**src/rtl/alu_mc.sv**
```systemverilog
// Multi-cycle ALU: single-cycle logic/arithmetic/shift ops, plus an iterative
// shift-add multiply that keeps the unit busy for WIDTH cycles.
module alu_mc #(
    parameter int WIDTH = 16
) (
    input  logic             clk,
    input  logic             rst,
    input  logic             start,
    input  logic [2:0]       alu_op,
    input  logic [WIDTH-1:0] x,
    input  logic [WIDTH-1:0] y,
    output logic             busy,
    output logic             done,
    output logic [WIDTH-1:0] out,
    output logic             lt,
    output logic             eq,
    output logic             gt,
    output logic             carry_out,
    output logic             overflow
);

    localparam int SHW = $clog2(WIDTH);
    localparam logic [SHW-1:0] CNT_LAST = SHW'(WIDTH - 1);
    localparam logic [SHW-1:0] CNT_ONE  = {{(SHW-1){1'b0}}, 1'b1};

    localparam logic [2:0] OP_AND = 3'd0;
    localparam logic [2:0] OP_OR  = 3'd1;
    localparam logic [2:0] OP_ADD = 3'd2;
    localparam logic [2:0] OP_SLT = 3'd3;
    localparam logic [2:0] OP_SLL = 3'd4;
    localparam logic [2:0] OP_SRL = 3'd5;
    localparam logic [2:0] OP_SUB = 3'd6;
    localparam logic [2:0] OP_MUL = 3'd7;

    typedef enum logic {
        S_IDLE = 1'b0,
        S_MUL  = 1'b1
    } state_t;

    // Unsigned magnitude compare packed as {lt, eq, gt}.
    function automatic logic [2:0] cmp3(input logic [WIDTH-1:0] a, input logic [WIDTH-1:0] b);
        cmp3 = {a < b, a == b, a > b};
    endfunction

    state_t           state_q, state_d;
    logic [SHW-1:0]   cnt_q, cnt_d;
    logic [WIDTH-1:0] acc_q, acc_d;
    logic [WIDTH-1:0] mcand_q, mcand_d;
    logic [WIDTH-1:0] mplier_q, mplier_d;
    logic [WIDTH-1:0] x_q, x_d;
    logic [WIDTH-1:0] y_q, y_d;
    logic [WIDTH-1:0] out_q, out_d;
    logic             lt_q, lt_d;
    logic             eq_q, eq_d;
    logic             gt_q, gt_d;
    logic             carry_q, carry_d;
    logic             ovf_q, ovf_d;
    logic             done_q, done_d;
    logic             busy_q, busy_d;

    logic             accept_s;
    logic             mul_last_s;
    logic [WIDTH:0]   sum_s;
    logic [WIDTH:0]   diff_s;
    logic [WIDTH-1:0] step_s;
    logic [SHW-1:0]   shamt_s;
    logic [2:0]       cmp_in_s;
    logic [2:0]       cmp_cap_s;

    assign accept_s   = start && (state_q == S_IDLE);
    assign mul_last_s = (state_q == S_MUL) && (cnt_q == CNT_LAST);
    assign sum_s      = {1'b0, x} + {1'b0, y};
    assign diff_s     = {1'b0, x} + {1'b0, ~y} + {{WIDTH{1'b0}}, 1'b1};
    assign step_s     = acc_q + (mplier_q[0] ? mcand_q : {WIDTH{1'b0}});
    assign shamt_s    = y[SHW-1:0];
    assign cmp_in_s   = cmp3(x, y);
    assign cmp_cap_s  = cmp3(x_q, y_q);

    // State and datapath registers, all cleared by the synchronous reset.
    always_ff @(posedge clk) begin
        if (rst) begin
            state_q  <= S_IDLE;
            cnt_q    <= {SHW{1'b0}};
            acc_q    <= {WIDTH{1'b0}};
            mcand_q  <= {WIDTH{1'b0}};
            mplier_q <= {WIDTH{1'b0}};
            x_q      <= {WIDTH{1'b0}};
            y_q      <= {WIDTH{1'b0}};
            out_q    <= {WIDTH{1'b0}};
            lt_q     <= 1'b0;
            eq_q     <= 1'b0;
            gt_q     <= 1'b0;
            carry_q  <= 1'b0;
            ovf_q    <= 1'b0;
            done_q   <= 1'b0;
            busy_q   <= 1'b0;
        end else begin
            state_q  <= state_d;
            cnt_q    <= cnt_d;
            acc_q    <= acc_d;
            mcand_q  <= mcand_d;
            mplier_q <= mplier_d;
            x_q      <= x_d;
            y_q      <= y_d;
            out_q    <= out_d;
            lt_q     <= lt_d;
            eq_q     <= eq_d;
            gt_q     <= gt_d;
            carry_q  <= carry_d;
            ovf_q    <= ovf_d;
            done_q   <= done_d;
            busy_q   <= busy_d;
        end
    end

    // Next-state logic: only a multiply leaves IDLE.
    always_comb begin
        state_d = state_q;
        case (state_q)
            S_IDLE: begin
                if (accept_s && (alu_op == OP_MUL)) begin
                    state_d = S_MUL;
                end else begin
                    state_d = S_IDLE;
                end
            end
            S_MUL: begin
                if (mul_last_s) begin
                    state_d = S_IDLE;
                end else begin
                    state_d = S_MUL;
                end
            end
            default: state_d = S_IDLE;
        endcase
    end

    // Datapath and output updates; results hold unless a request completes.
    always_comb begin
        cnt_d    = cnt_q;
        acc_d    = acc_q;
        mcand_d  = mcand_q;
        mplier_d = mplier_q;
        x_d      = x_q;
        y_d      = y_q;
        out_d    = out_q;
        lt_d     = lt_q;
        eq_d     = eq_q;
        gt_d     = gt_q;
        carry_d  = carry_q;
        ovf_d    = ovf_q;
        done_d   = 1'b0;
        busy_d   = (state_d == S_MUL);
        case (state_q)
            S_IDLE: begin
                if (accept_s) begin
                    x_d = x;
                    y_d = y;
                    if (alu_op == OP_MUL) begin
                        cnt_d    = {SHW{1'b0}};
                        acc_d    = {WIDTH{1'b0}};
                        mcand_d  = x;
                        mplier_d = y;
                    end else begin
                        {lt_d, eq_d, gt_d} = cmp_in_s;
                        carry_d = 1'b0;
                        ovf_d   = 1'b0;
                        done_d  = 1'b1;
                        case (alu_op)
                            OP_AND: out_d = x & y;
                            OP_OR:  out_d = x | y;
                            OP_ADD: begin
                                out_d   = sum_s[WIDTH-1:0];
                                carry_d = sum_s[WIDTH];
                                ovf_d   = (x[WIDTH-1] == y[WIDTH-1]) &&
                                          (sum_s[WIDTH-1] != x[WIDTH-1]);
                            end
                            OP_SLT: out_d = {{(WIDTH-1){1'b0}}, cmp_in_s[2]};
                            OP_SLL: out_d = x << shamt_s;
                            OP_SRL: out_d = x >> shamt_s;
                            OP_SUB: begin
                                // carry set means no borrow, i.e. x >= y
                                out_d   = diff_s[WIDTH-1:0];
                                carry_d = diff_s[WIDTH];
                                ovf_d   = (x[WIDTH-1] != y[WIDTH-1]) &&
                                          (diff_s[WIDTH-1] != x[WIDTH-1]);
                            end
                            default: out_d = out_q;
                        endcase
                    end
                end else begin
                    done_d = 1'b0;
                end
            end
            S_MUL: begin
                acc_d    = step_s;
                mcand_d  = mcand_q << 1;
                mplier_d = mplier_q >> 1;
                cnt_d    = cnt_q + CNT_ONE;
                if (mul_last_s) begin
                    out_d              = step_s;
                    {lt_d, eq_d, gt_d} = cmp_cap_s;
                    carry_d            = 1'b0;
                    ovf_d              = 1'b0;
                    done_d             = 1'b1;
                end else begin
                    done_d = 1'b0;
                end
            end
            default: begin
                done_d = 1'b0;
            end
        endcase
    end

    assign busy      = busy_q;
    assign done      = done_q;
    assign out       = out_q;
    assign lt        = lt_q;
    assign eq        = eq_q;
    assign gt        = gt_q;
    assign carry_out = carry_q;
    assign overflow  = ovf_q;

endmodule

```
**config.mk**
```make
export PLATFORM = asap7
export DESIGN_NAME = alu_mc
export DESIGN_NICKNAME = d
export VERILOG_FILES = /design/src/rtl/alu_mc.sv
export SDC_FILE = /design/constraint.sdc
export NUM_CORES = 1
export LEC_CHECK = 0
export ABC_AREA = 1
export BUFFER_PORTS_ARGS = -buffer_cell BUFx2_ASAP7_75t_R
export CAP_MARGIN = 40
export CORE_MARGIN = 1
export CORE_UTILIZATION = 57
export CORNER = BC
export CTS_CLUSTER_DIAMETER = 5
export DETAILED_ROUTE_END_ITERATION = 12
export PLACE_DENSITY_LB_ADDON = 0.3
export SYNTH_ARGS = -nofsm -noshare
export SYNTH_HDL_FRONTEND = slang
export SYNTH_SLANG_ARGS = --single-unit
```
**constraint.sdc**
```tcl
# times in ps, capacitances in fF
create_clock -name clk -period 270 [get_ports clk]
set_clock_uncertainty 15 [all_clocks]
set_input_delay 27 -clock clk [delete_from_list [all_inputs] [get_ports clk]]
set_output_delay 27 -clock clk [all_outputs]
set_load 0.5 [all_outputs]
```
==> reports/results.ini, run 1 <==
[cts]
cts_tree = built
root_buffer = BUFx4
cts.sinks = 107
h-tree-depth = 3
clockBufferDepth = 2
clk_latency_ps = 53
path_clk_slew_ps = 25
cts_buffers = 9

[yosys]
yosys-top-cells-area = DFFHQNx1, AOI21x1, NAND2x1
synth_most_common_cell = NAND2x1
syn_nets = 1544
synth_comb_area_leader = compound AO/OA/AOI/OAI gates
synth_fa_ha_area_frac = 0.0178
synth_cell_types = 39
yosysTopAreaCellShare = 0.194
synth_xor_area_frac = 0.0320
synth_common_cells = NAND2x1, INVx1, AOI21x1
postSynthAreaPerCell_um2 = 0.107
synthSimpleGateAreaFrac = 0.281
synth_compound_area_frac = 0.374
synthesis.area_um2 = 161
synth.largest_area_cell = DFFHQNx1
ys_warn_count = 1
synth-async-reset-ratio = 0
yosys_most_used_dff = DFFHQNx1
synth_seq_cells = 107
synthCells = 1501
ys_seq_area_frac = 0.194

[finish]
fin_nets = 1673
multi_input_area_um2 = 114
drive_above_1_share = 0.330
fin_cells = 1756
fillCellCount = 1544
postLayoutCellArea_um2 = 178
n_antenna_cell = 0
area_growth_pct = 10.8
seqCellArea_um2 = 31.2

[detailed_routing]
drt_pre_antenna_iters = 4
vias = 13200
wl_m4_um = 540
drcViolationCount = 0
wl_per_cell_um = 2.34
wl_mm = 4.10
detail-route-antenna-nets = 0
drtIter0Drc = 192
m3_length_mm = 2.01
wl_m2_mm = 1.48
via_per_inst = 7.53

[worst_setup_path]
crit_chain = BUFx6f, OR3x1, NAND2x1, INVx2, NAND2x2, BUFx3, OAI21x1, AOI21x1, XOR2x1, NAND2x1, AND2x2, AOI21x1
cp_num_buf_inv = 3
criticalPathCategory = flop to flop
crit_arrival_ps = 294
critPathMaxFanout = 6
cp-start-kind = flop
critical_path_required_ps = 298
cpLargestDelayFamily = simple AND/OR/NAND/NOR gates
worst_setup_path_end_kind = flop
crit_path_max_incr_delay_ps = 58
slowest_stage = DFFHQNx2

[timing]
worst_slew_pin_slew_ps = 112
setup_ws_ps = 3.28
slew_viol_final = 0
period_needed_ps = 267
rsz0062_at_grt = true
max_freq_mhz = 3750
hold_viol_final = 0
fin_crit_sh = 0.988
setup_viol = 0
timing.slew.headroom = 0.651

[run_status]
outcome = finished clean

[power]
powerDensity_nw_per_um2 = 10100
power.switching_uw = 693
pwr-share-comb = 0.415
power_frac_clock = 0.211
p_seq_frac = 0.374
power_switching_share = 0.385
p_int_mw = 1.11
irDropWorstVdd_mv = 3.64
power.leakage_nw = 115

[grt]
grt_pass1_vias = 11700
grt_max_degree = 63
grt_pass1_wl_mm = 6.18
grt_overflow_total = 0
grt.total_usage = 0.141

[placement]
dp_slack_ps = -2.11
gp_congestion = 0.657
dp_hpwl_mm = 3.33
placed_cell_area_um2 = 171
port_buffers = 60
place_inst = 1694

[floorplanning]
ios = 61
start_util = 0.582
fp.coreArea_um2 = 276
rows = 61
die-area_um2 = 353
die_w_um = 18.8
chipHeight_um = 18.8

[hold_path]
min_path_type = input pin to flop

[flow_run]
maxCapViolCount = 0

==> metrics by stage <==
stage                     hold WS [ps]  TNS (ps)  power, mW   util
after CTS                        0.352         0       1.79  0.638
after detailed placement          24.5     -3.38       1.42  0.620
after floorplan                   17.6     -5.51       1.30      -
after global routing             0.397     -18.6       1.85  0.645
final                             2.57         0       1.80  0.645
after global placement            24.2         0       1.42  0.620
==> layout by cell type, fill, tap and decap left out, drive strengths merged, types with 2 or more instances in the layout <==
cell type,netlist,routed
AO32,2,2
OAI22,5,5
DFFHQN,107,107
AOI21,153,153
INV,203,205
NOR3,5,5
AOI211,5,5
AND3,30,30
XNOR2,10,10
OA21,127,127
OR4,7,7
BUF,89,217
CKINVDC,0,3
NAND3,8,8
MAJ,14,14
OR2,10,10
OA211,8,8
OAI21,117,117
OR3,3,3
NOR2,149,149
AO21,135,135
FA,5,5
NAND2,199,199
XOR2,22,22
AOI22,2,2
AO22,2,2
AND2,81,81
==> path summary, 6_finish.rpt <==
path                                  start  endpoint  slack, ps  cells past startpoint
worst max-delay path            mplier_q[0]   out[11]          3                     12
worst min-delay path                   y[4]    y_q[4]          3                      4
worst max register to register  mplier_q[0]   out[11]          3                     12
worst min register to register      x_q[11]   x_q[11]         26                      1
==> kinds of logic after synthesis <==
logic type | Yosys count
AO/OA/AOI/OAI | 558
AND/OR/NAND/NOR | 493
buffers and inverters | 292
flip-flops | 107
XOR/XNOR | 32
adder cells (fa/ha/maj) | 19
==> power by group through the flow <==
stage	Combinational [mW]	Clock [mW]	Sequential [mW]
floorplan	0.605	0	0.691
global placement	0.720	0	0.695
detailed placement	0.726	0	0.696
CTS	0.738	0.382	0.672
global route	0.773	0.398	0.676
finish	0.748	0.379	0.673
==> metal layers <==
layer | GRT usage | share of wire | up-vias
M1 | - | - | 5124
M2 | 0.339 | 0.36 | 7132
M3 | 0.289 | 0.49 | 911
M4 | 0.0367 | 0.13 | 62
M5 | 0.0198 | 0.018 | 0
M6 | 0 | 0 | 0
M7 | 0 | 0 | -
==> tightest hold or removal path, delay by kind of cell <==
kind / cells / cell delay, ps
compound gates: 1 / 17
buf+inv: 3 / 39
==> area by class of cell <==
cell class,instances,share of cell area
Clock buffer,10,0.00762
Clock inverter,5,0.00672
Inverter,203,0.0517
Multi-Input combinational cell,1102,0.640
Sequential cell,107,0.176
Tap cell,122,0.0200
Timing Repair Buffer,207,0.0980
==> registers in the layout, summed over array words and instances (netlist names), 4 cells and up <==
register	flops
x_q	16
acc_q	16
mplier_q	16
out	16
cnt_q	4
y_q	16
mcand_q	16
==> what timing repair did <==
action	in CTS	in global routing
gates cloned	0	1
resized for setup	0	13
hold buffers	29	0
endpoints found under the setup margin	1	11
pin swaps	0	24
setup buffers	3	14
endpoints found under the hold margin	29	0
(Power assumes the default switching activity.)
==> run 2, diff against run 1 <==
--- a/config.mk
+++ b/config.mk
@@ -13,7 +13,7 @@
 export CORNER = BC
 export CTS_CLUSTER_DIAMETER = 5
 export DETAILED_ROUTE_END_ITERATION = 12
-export PLACE_DENSITY_LB_ADDON = 0.3
+export PLACE_DENSITY = 0.9
 export SYNTH_ARGS = -nofsm -noshare
 export SYNTH_HDL_FRONTEND = slang
 export SYNTH_SLANG_ARGS = --single-unit
==> run 2 against run 1 <==
Net effect: the flow now finishes with violations (negative setup slack); power is 1.3% higher; worst setup slack got worse by 5.5 ps; count of clock-buffer cells in the layout did not move; flip-flop and latch count unchanged; clock power is 5.5% higher; critical endpoint is now acc_q[12].
==> reports/results.ini, run 2 (same netlist as run 1, synthesis figures left out) <==
[finish]
fin_nets = 1675  ; +0.12%
n_antenna_cell = 0  ; unchanged
final_cell_mix = NAND2x1, INVx1, AOI21x1
utilization = 0.645  ; about the same
layout_commonest_cell = NAND2x1
drive_above_1_share = 0.330  ; about the same
area_growth_pct = 10.7  ; about the same

[detailed_routing]
detail-route-antenna-nets = 0  ; unchanged
via_per_inst = 7.70  ; +2.2%
wl_m4_um = 557  ; +3.1%
wl_m2_mm = 1.31  ; -11%
m3_length_mm = 2.11  ; +4.7%
wl_per_cell_um = 2.35  ; +0.34%
drcViolationCount = 0  ; unchanged
drtIter0Drc = 306  ; +59%
drt_pre_antenna_iters = 4  ; unchanged
vias = 13500  ; +2.4%
wl_mm = 4.13  ; +0.51%

[floorplanning]
fp.coreArea_um2 = 276  ; unchanged
die_w_um = 18.8  ; unchanged
start_util = 0.582  ; unchanged
rows = 61  ; unchanged
die-area_um2 = 353  ; unchanged
chipHeight_um = 18.8  ; unchanged
ios = 61  ; unchanged

[cts]
cts.sinks = 107  ; unchanged
root_buffer = BUFx4
cts_tree = built
clk_latency_ps = 55  ; +2 ps
cts_buffers = 9  ; unchanged
clockBufferDepth = 2  ; unchanged
path_clk_slew_ps = 29  ; +4 ps
h-tree-depth = 3  ; unchanged

[placement]
gp_congestion = 0.637  ; -3.0%
dp_hpwl_mm = 3.29  ; -1.2%
port_buffers = 60  ; unchanged

[grt]
busiest_layer = M2
m2_usage = 0.313  ; -0.0259
grt_pass1_vias = 12300  ; +5.3%
grt_pass1_wl_mm = 6.28  ; +1.7%
grt_overflow_total = 0  ; unchanged
grtUsagem3 = 0.307  ; +0.0182
grt_max_degree = 50  ; -21%
m4_usage = 0.0335  ; -0.00315
grt.total_usage = 0.142  ; +0.000621

[flow_run]
maxCapViolCount = 0  ; unchanged

[timing]
timing.slew.headroom = 0.582  ; -0.0685
hold_ws_ps = 0.932  ; -1.64 ps
rsz0062_at_grt = true
slew_viol_final = 0  ; unchanged
worst_slew_pin_slew_ps = 134  ; +21.9 ps
setup_viol = 2  ; +2
fin_crit_sh = 1.01  ; +0.0205
setup_ws_ps = -2.25  ; -5.52 ps
max_freq_mhz = 3670  ; -2.0%
period_needed_ps = 272  ; +5.52 ps
hold_viol_final = 0  ; unchanged

[run_status]
outcome = finished, violations left
violations = negative setup slack

[worst_setup_path]
critical_path_required_ps = 295  ; -3 ps
cp-start-kind = flop
rrSetupSlack_ps = -2  ; -6 ps
crit_arrival_ps = 297  ; +3 ps
worst_setup_path_end_kind = flop
critPathMaxFanout = 7  ; +1
criticalPathCategory = flop to flop

[hold_path]
min_path_type = input pin to flop

[power]
power.leakage_nw = 115  ; +0.36%
powerDensity_nw_per_um2 = 10200  ; +1.3%
irDropWorstVdd_mv = 3.61  ; -0.67%

## run 2: cell count changes in the layout (fill, tap and decap cells not counted), sizes merged
cell and change:
BUF +2, CKINVDC -1, INV +2
## run 2: what timing repair did
| action | CTS | global route |
|---|---|---|
| setup endpoints to repair | 6 | 13 |
| endpoints found under the hold margin | 31 | 3 |
| resized for setup | 5 | 4 |
| hold buffers | 27 | 3 |
| pin swaps | 16 | 16 |
| setup buffers | 17 | 6 |
## run 2: metrics by stage
step / setup WS, ps / TNS [ps] / instances / instance area, um^2 / total power [mW]
6_report: -2.25 / -3.29 / 1759 / 178 / 1.82
5_1_grt: -11.6 / -76.1 / 1759 / 178 / 1.87
4_1_cts: -0.422 / -0.683 / 1750 / 177 / 1.81
3_5_place_dp: -6.56 / -22.6 / 1690 / 171 / 1.42
3_3_place_gp: -1.18 / -1.74 / 1690 / 171 / 1.41
2_1_floorplan: -3.03 / -5.51 / 1501 / 161 / 1.30
## run 2: power breakdown
| part | internal (mW) | switching [mW] |
|---|---|---|
| combinational | 0.315 | 0.433 |
| clock | 0.154 | 0.246 |
| sequential | 0.643 | 0.0314 |
| total | 1.11 | 0.710 |
## run 2: metal layers
layer,share of wire,vias to the layer above
M1,-,5129
M2,0.32,7186
M7,0,-
M5,0.035,2
M4,0.14,120
M6,0.00073,0
M3,0.51,1103
## run 2: final timing paths
check | startpoint | to | cells after the start
setup / recovery | mplier_q[0] | acc_q[12] | 14
hold / removal | y[10] | mplier_q[10] | 5
setup reg to reg | mplier_q[0] | acc_q[12] | 14
hold reg to reg | x_q[4] | x_q[4] | 1
## run 2: critical path: stages (launching register included)
cell and delay, ps:
DFFHQNx2 60, NOR2x2 16, NAND2x2 11, INVx2 8, FAx1 20, INVx1 11, NAND2x1 14, NOR3x1 14
OAI21x1 16, NAND2x1 12, NAND2x1 11, NAND2x1 10, AOI21x1 14, NAND2x2 11, AOI21x1 10
## run 2: cell type report
cell class / count / area [um^2]
multi-input combinational: 1102 / 114
timing repair buffer: 209 / 17.6
sequential: 107 / 31.2
clock buffer: 10 / 1.36
clock inverter: 6 / 1.12
inverter: 203 / 9.20
tap: 122 / 3.56
fill: 1290 / 97.9
==> run 3, diff against run 2 <==
--- a/config.mk
+++ b/config.mk
@@ -5,7 +5,6 @@
 export SDC_FILE = /design/constraint.sdc
 export NUM_CORES = 1
 export LEC_CHECK = 0
-export ABC_AREA = 1
 export BUFFER_PORTS_ARGS = -buffer_cell BUFx2_ASAP7_75t_R
 export CAP_MARGIN = 40
 export CORE_MARGIN = 1
==> constraint.sdc (replaced) <==
# times in ps, capacitances in fF
create_clock -name clk -period 270 [get_ports clk]
set_clock_uncertainty 15 [all_clocks]
set_input_delay 27 -clock clk [delete_from_list [all_inputs] [get_ports clk]]
set_output_delay 27 -clock clk [all_outputs]
set_load 1 [all_outputs]
==> run 3 against run 2 <==
Net effect: the run still ends with negative setup slack unresolved; utilization is 2.9 points higher; first-iteration DRC count is 67% higher; die area is 4.5% lower; largest power group unchanged.
==> reports/results.ini, run 3 <==
[timing]
setup_ws_ps = -23.7  ; -21.5 ps
final.setup.tns_ps = -174  ; -170 ps
period_needed_ps = 294  ; +21.5 ps
hold_viol_final = 0  ; unchanged
max_freq_mhz = 3400  ; -7.3%
worst_slew_pin_slew_ps = 146  ; +11.9 ps
timing.slew.headroom = 0.545  ; -0.0370
setup_viol = 14  ; +12
slew_viol_final = 0  ; unchanged
rsz0062_at_grt = true
hold_ws_ps = 1.58  ; +0.653 ps
fin_crit_sh = 1.09  ; +0.0796

[power]
irDropWorstVdd_mv = 6.85  ; +90%
power.leakage_nw = 121  ; +5.4%
powerDensity_nw_per_um2 = 10200  ; -0.88%

[detailed_routing]
wl_per_cell_um = 2.50  ; +6.4%
via_per_inst = 8.50  ; +10%
drt_pre_antenna_iters = 4  ; unchanged
wl_mm = 4.03  ; -2.2%
detail-route-antenna-nets = 0  ; unchanged
vias = 13700  ; +1.5%
drtIter0Drc = 512  ; +67%
drcViolationCount = 0  ; unchanged

[grt]
grt_overflow_total = 0  ; unchanged
grt.total_usage = 0.139  ; -0.00235
grt_pass1_wl_mm = 6.17  ; -1.8%
grt_max_degree = 67  ; +34%
grt_pass1_vias = 12100  ; -1.5%

[cts]
path_clk_slew_ps = 29  ; about the same
root_buffer = BUFx4
cts.sinks = 107  ; unchanged
cts_buffers = 9  ; unchanged
clockBufferDepth = 2  ; unchanged
clk_latency_ps = 57  ; +2 ps
h-tree-depth = 3  ; unchanged
cts_tree = built

[hold_path]
min_path_type = input pin to flop

[yosys]
ys_seq_area_frac = 0.205  ; +0.0103
ys_warn_count = 1  ; unchanged
synthCells = 1291  ; -14%
synth.largest_area_cell = DFFHQNx1
synth-async-reset-ratio = 0  ; unchanged
yosysTopAreaCellShare = 0.205  ; +0.0103
synth_seq_cells = 107  ; unchanged
synthesis.area_um2 = 153  ; -5.0%
synth_common_cells = OA211x2, BUFx2, DFFHQNx1, NAND2x1, INVx1
yosys-top-cells-area = DFFHQNx1, OA211x2, NAND2x1
yosys_most_used_dff = DFFHQNx1
synth_most_common_cell = OA211x2
syn_nets = 1334  ; -14%
postSynthAreaPerCell_um2 = 0.118  ; +10%
synth_cell_types = 45  ; +15%

[worst_setup_path]
criticalPathCategory = input pin to flop
critPathMaxFanout = 2  ; -5
critical_path_required_ps = 299  ; +5 ps
crit_arrival_ps = 323  ; +26 ps
worst_setup_path_end_kind = flop
cp-start-kind = input pin

[floorplanning]
fp.coreArea_um2 = 264  ; -4.2%
rows = 60  ; -1.6%
die_w_um = 18.4  ; -2.3%
ios = 61  ; unchanged
die-area_um2 = 337  ; -4.5%
start_util = 0.577  ; -0.00518
chipHeight_um = 18.4  ; -2.3%

[placement]
placed_cell_area_um2 = 172  ; +0.91%
gp_congestion = 0.664  ; +4.2%
dp_hpwl_mm = 3.07  ; -6.7%
port_buffers = 60  ; unchanged
place_inst = 1567  ; -7.3%

[finish]
fillCellCount = 1149  ; -11%
fin_nets = 1534  ; -8.4%
postLayoutCellArea_um2 = 178  ; +0.11%
layout_commonest_cell = BUFx3
area_growth_pct = 16.7
fin_cells = 1616  ; -8.1%
n_antenna_cell = 0  ; unchanged
drive_above_1_share = 0.517  ; +0.187
final_cell_mix = BUFx3, OA211x2, DFFHQNx1
utilization = 0.674  ; +0.0289

[flow_run]
maxCapViolCount = 0  ; unchanged

[run_status]
outcome = finished, violations left
violations = negative setup slack

[run 3: changes by cell type in the layout (fill, tap and decap cells not counted), sizes merged, moves of 36 or more]
cell,previous run,this run
OA211,8,143
AOI21,153,26
INV,207,100
BUF,219,316
NOR2,149,54
NAND2,199,107
OAI21,117,31
OA21,127,57
OR2,10,73
AO21,135,89
OR3,3,42
AOI211,5,41
[run 3: routing by layer]
| layer | global-route usage | vias to the layer above | wire, um |
|---|---|---|---|
| M7 | 0 | - | 0 |
| M6 | 0 | 0 | 0 |
| M5 | 0.0247 | 2 | 96 |
| M4 | 0.0360 | 124 | 655 |
| M3 | 0.293 | 1295 | 2030 |
| M2 | 0.321 | 7273 | 1250 |
| M1 | - | 5049 | - |
[run 3: cell families (layout without fill, tap and decap cells)]
logic type      count (synthesis)  in the layout  synth area share
simple gates                  401            401             0.235
buf+inv                       215            420            0.0857
xor+xnor                       58             58            0.0610
compound gates                477            477             0.383
flops                         107            107             0.205
fa+ha+maj                      33             33            0.0308
[run 3: worst paths after layout]
check / startpoint / to / slack, ps / cells past startpoint
worst min register to register: mplier_q[14] / mplier_q[13] / 22 / 1
worst max-delay path: y[0] / out[15] / -24 / 14
worst max register to register: acc_q[0] / out[13] / -20 / 11
worst min-delay path: rst / out[12] / 2 / 5
[run 3: metrics by stage]
stage / setup slack [ps] / total power [mW]
global placement: -83.5 / 1.40
CTS: -23.3 / 1.79
floorplan: -85.4 / 1.25
detailed placement: -86.7 / 1.41
finish: -23.7 / 1.81
global route: -26.0 / 1.84
[run 3: cell type report]
cell class,instances,area (um^2),share of cell area
multi-input cells,969,109,0.611
clock buffers,9,0.919,0.00516
inverters,97,4.34,0.0244
well taps,120,3.50,0.0197
clock inverters,7,1.71,0.00958
repair buffers,307,27.5,0.155
flip-flops and latches,107,31.2,0.175
[run 3: what timing repair did]
| action | 4_1_cts | 5_1_grt |
|---|---|---|
| hold buffers | 25 | 1 |
| gates resized for setup | 19 | 6 |
| pin swaps | 27 | 14 |
| setup endpoints to repair | 13 | 18 |
| setup buffers | 5 | 2 |
| endpoints found under the hold margin | 34 | 1 |
[run 3: where the power goes]
| group | internal (mW) | total (mW) | switching, mW |
|---|---|---|---|
| Sequential | 0.639 | 0.673 | 0.0342 |
| Clock | 0.117 | 0.388 | 0.271 |
| Combinational | 0.393 | 0.748 | 0.355 |
[run 3: worst max-delay path, stage by stage]
cell and delay [ps]:
BUFx6f 10, AO222x2 30, OA211x2 27, AO21x1 17
AO21x2 20, AO21x2 20, AO32x1 27, FAx1 32
OA21x2 21, OA211x2 21, OA211x2 27, OAI21x1 6
OA211x2 19, OA211x2 18
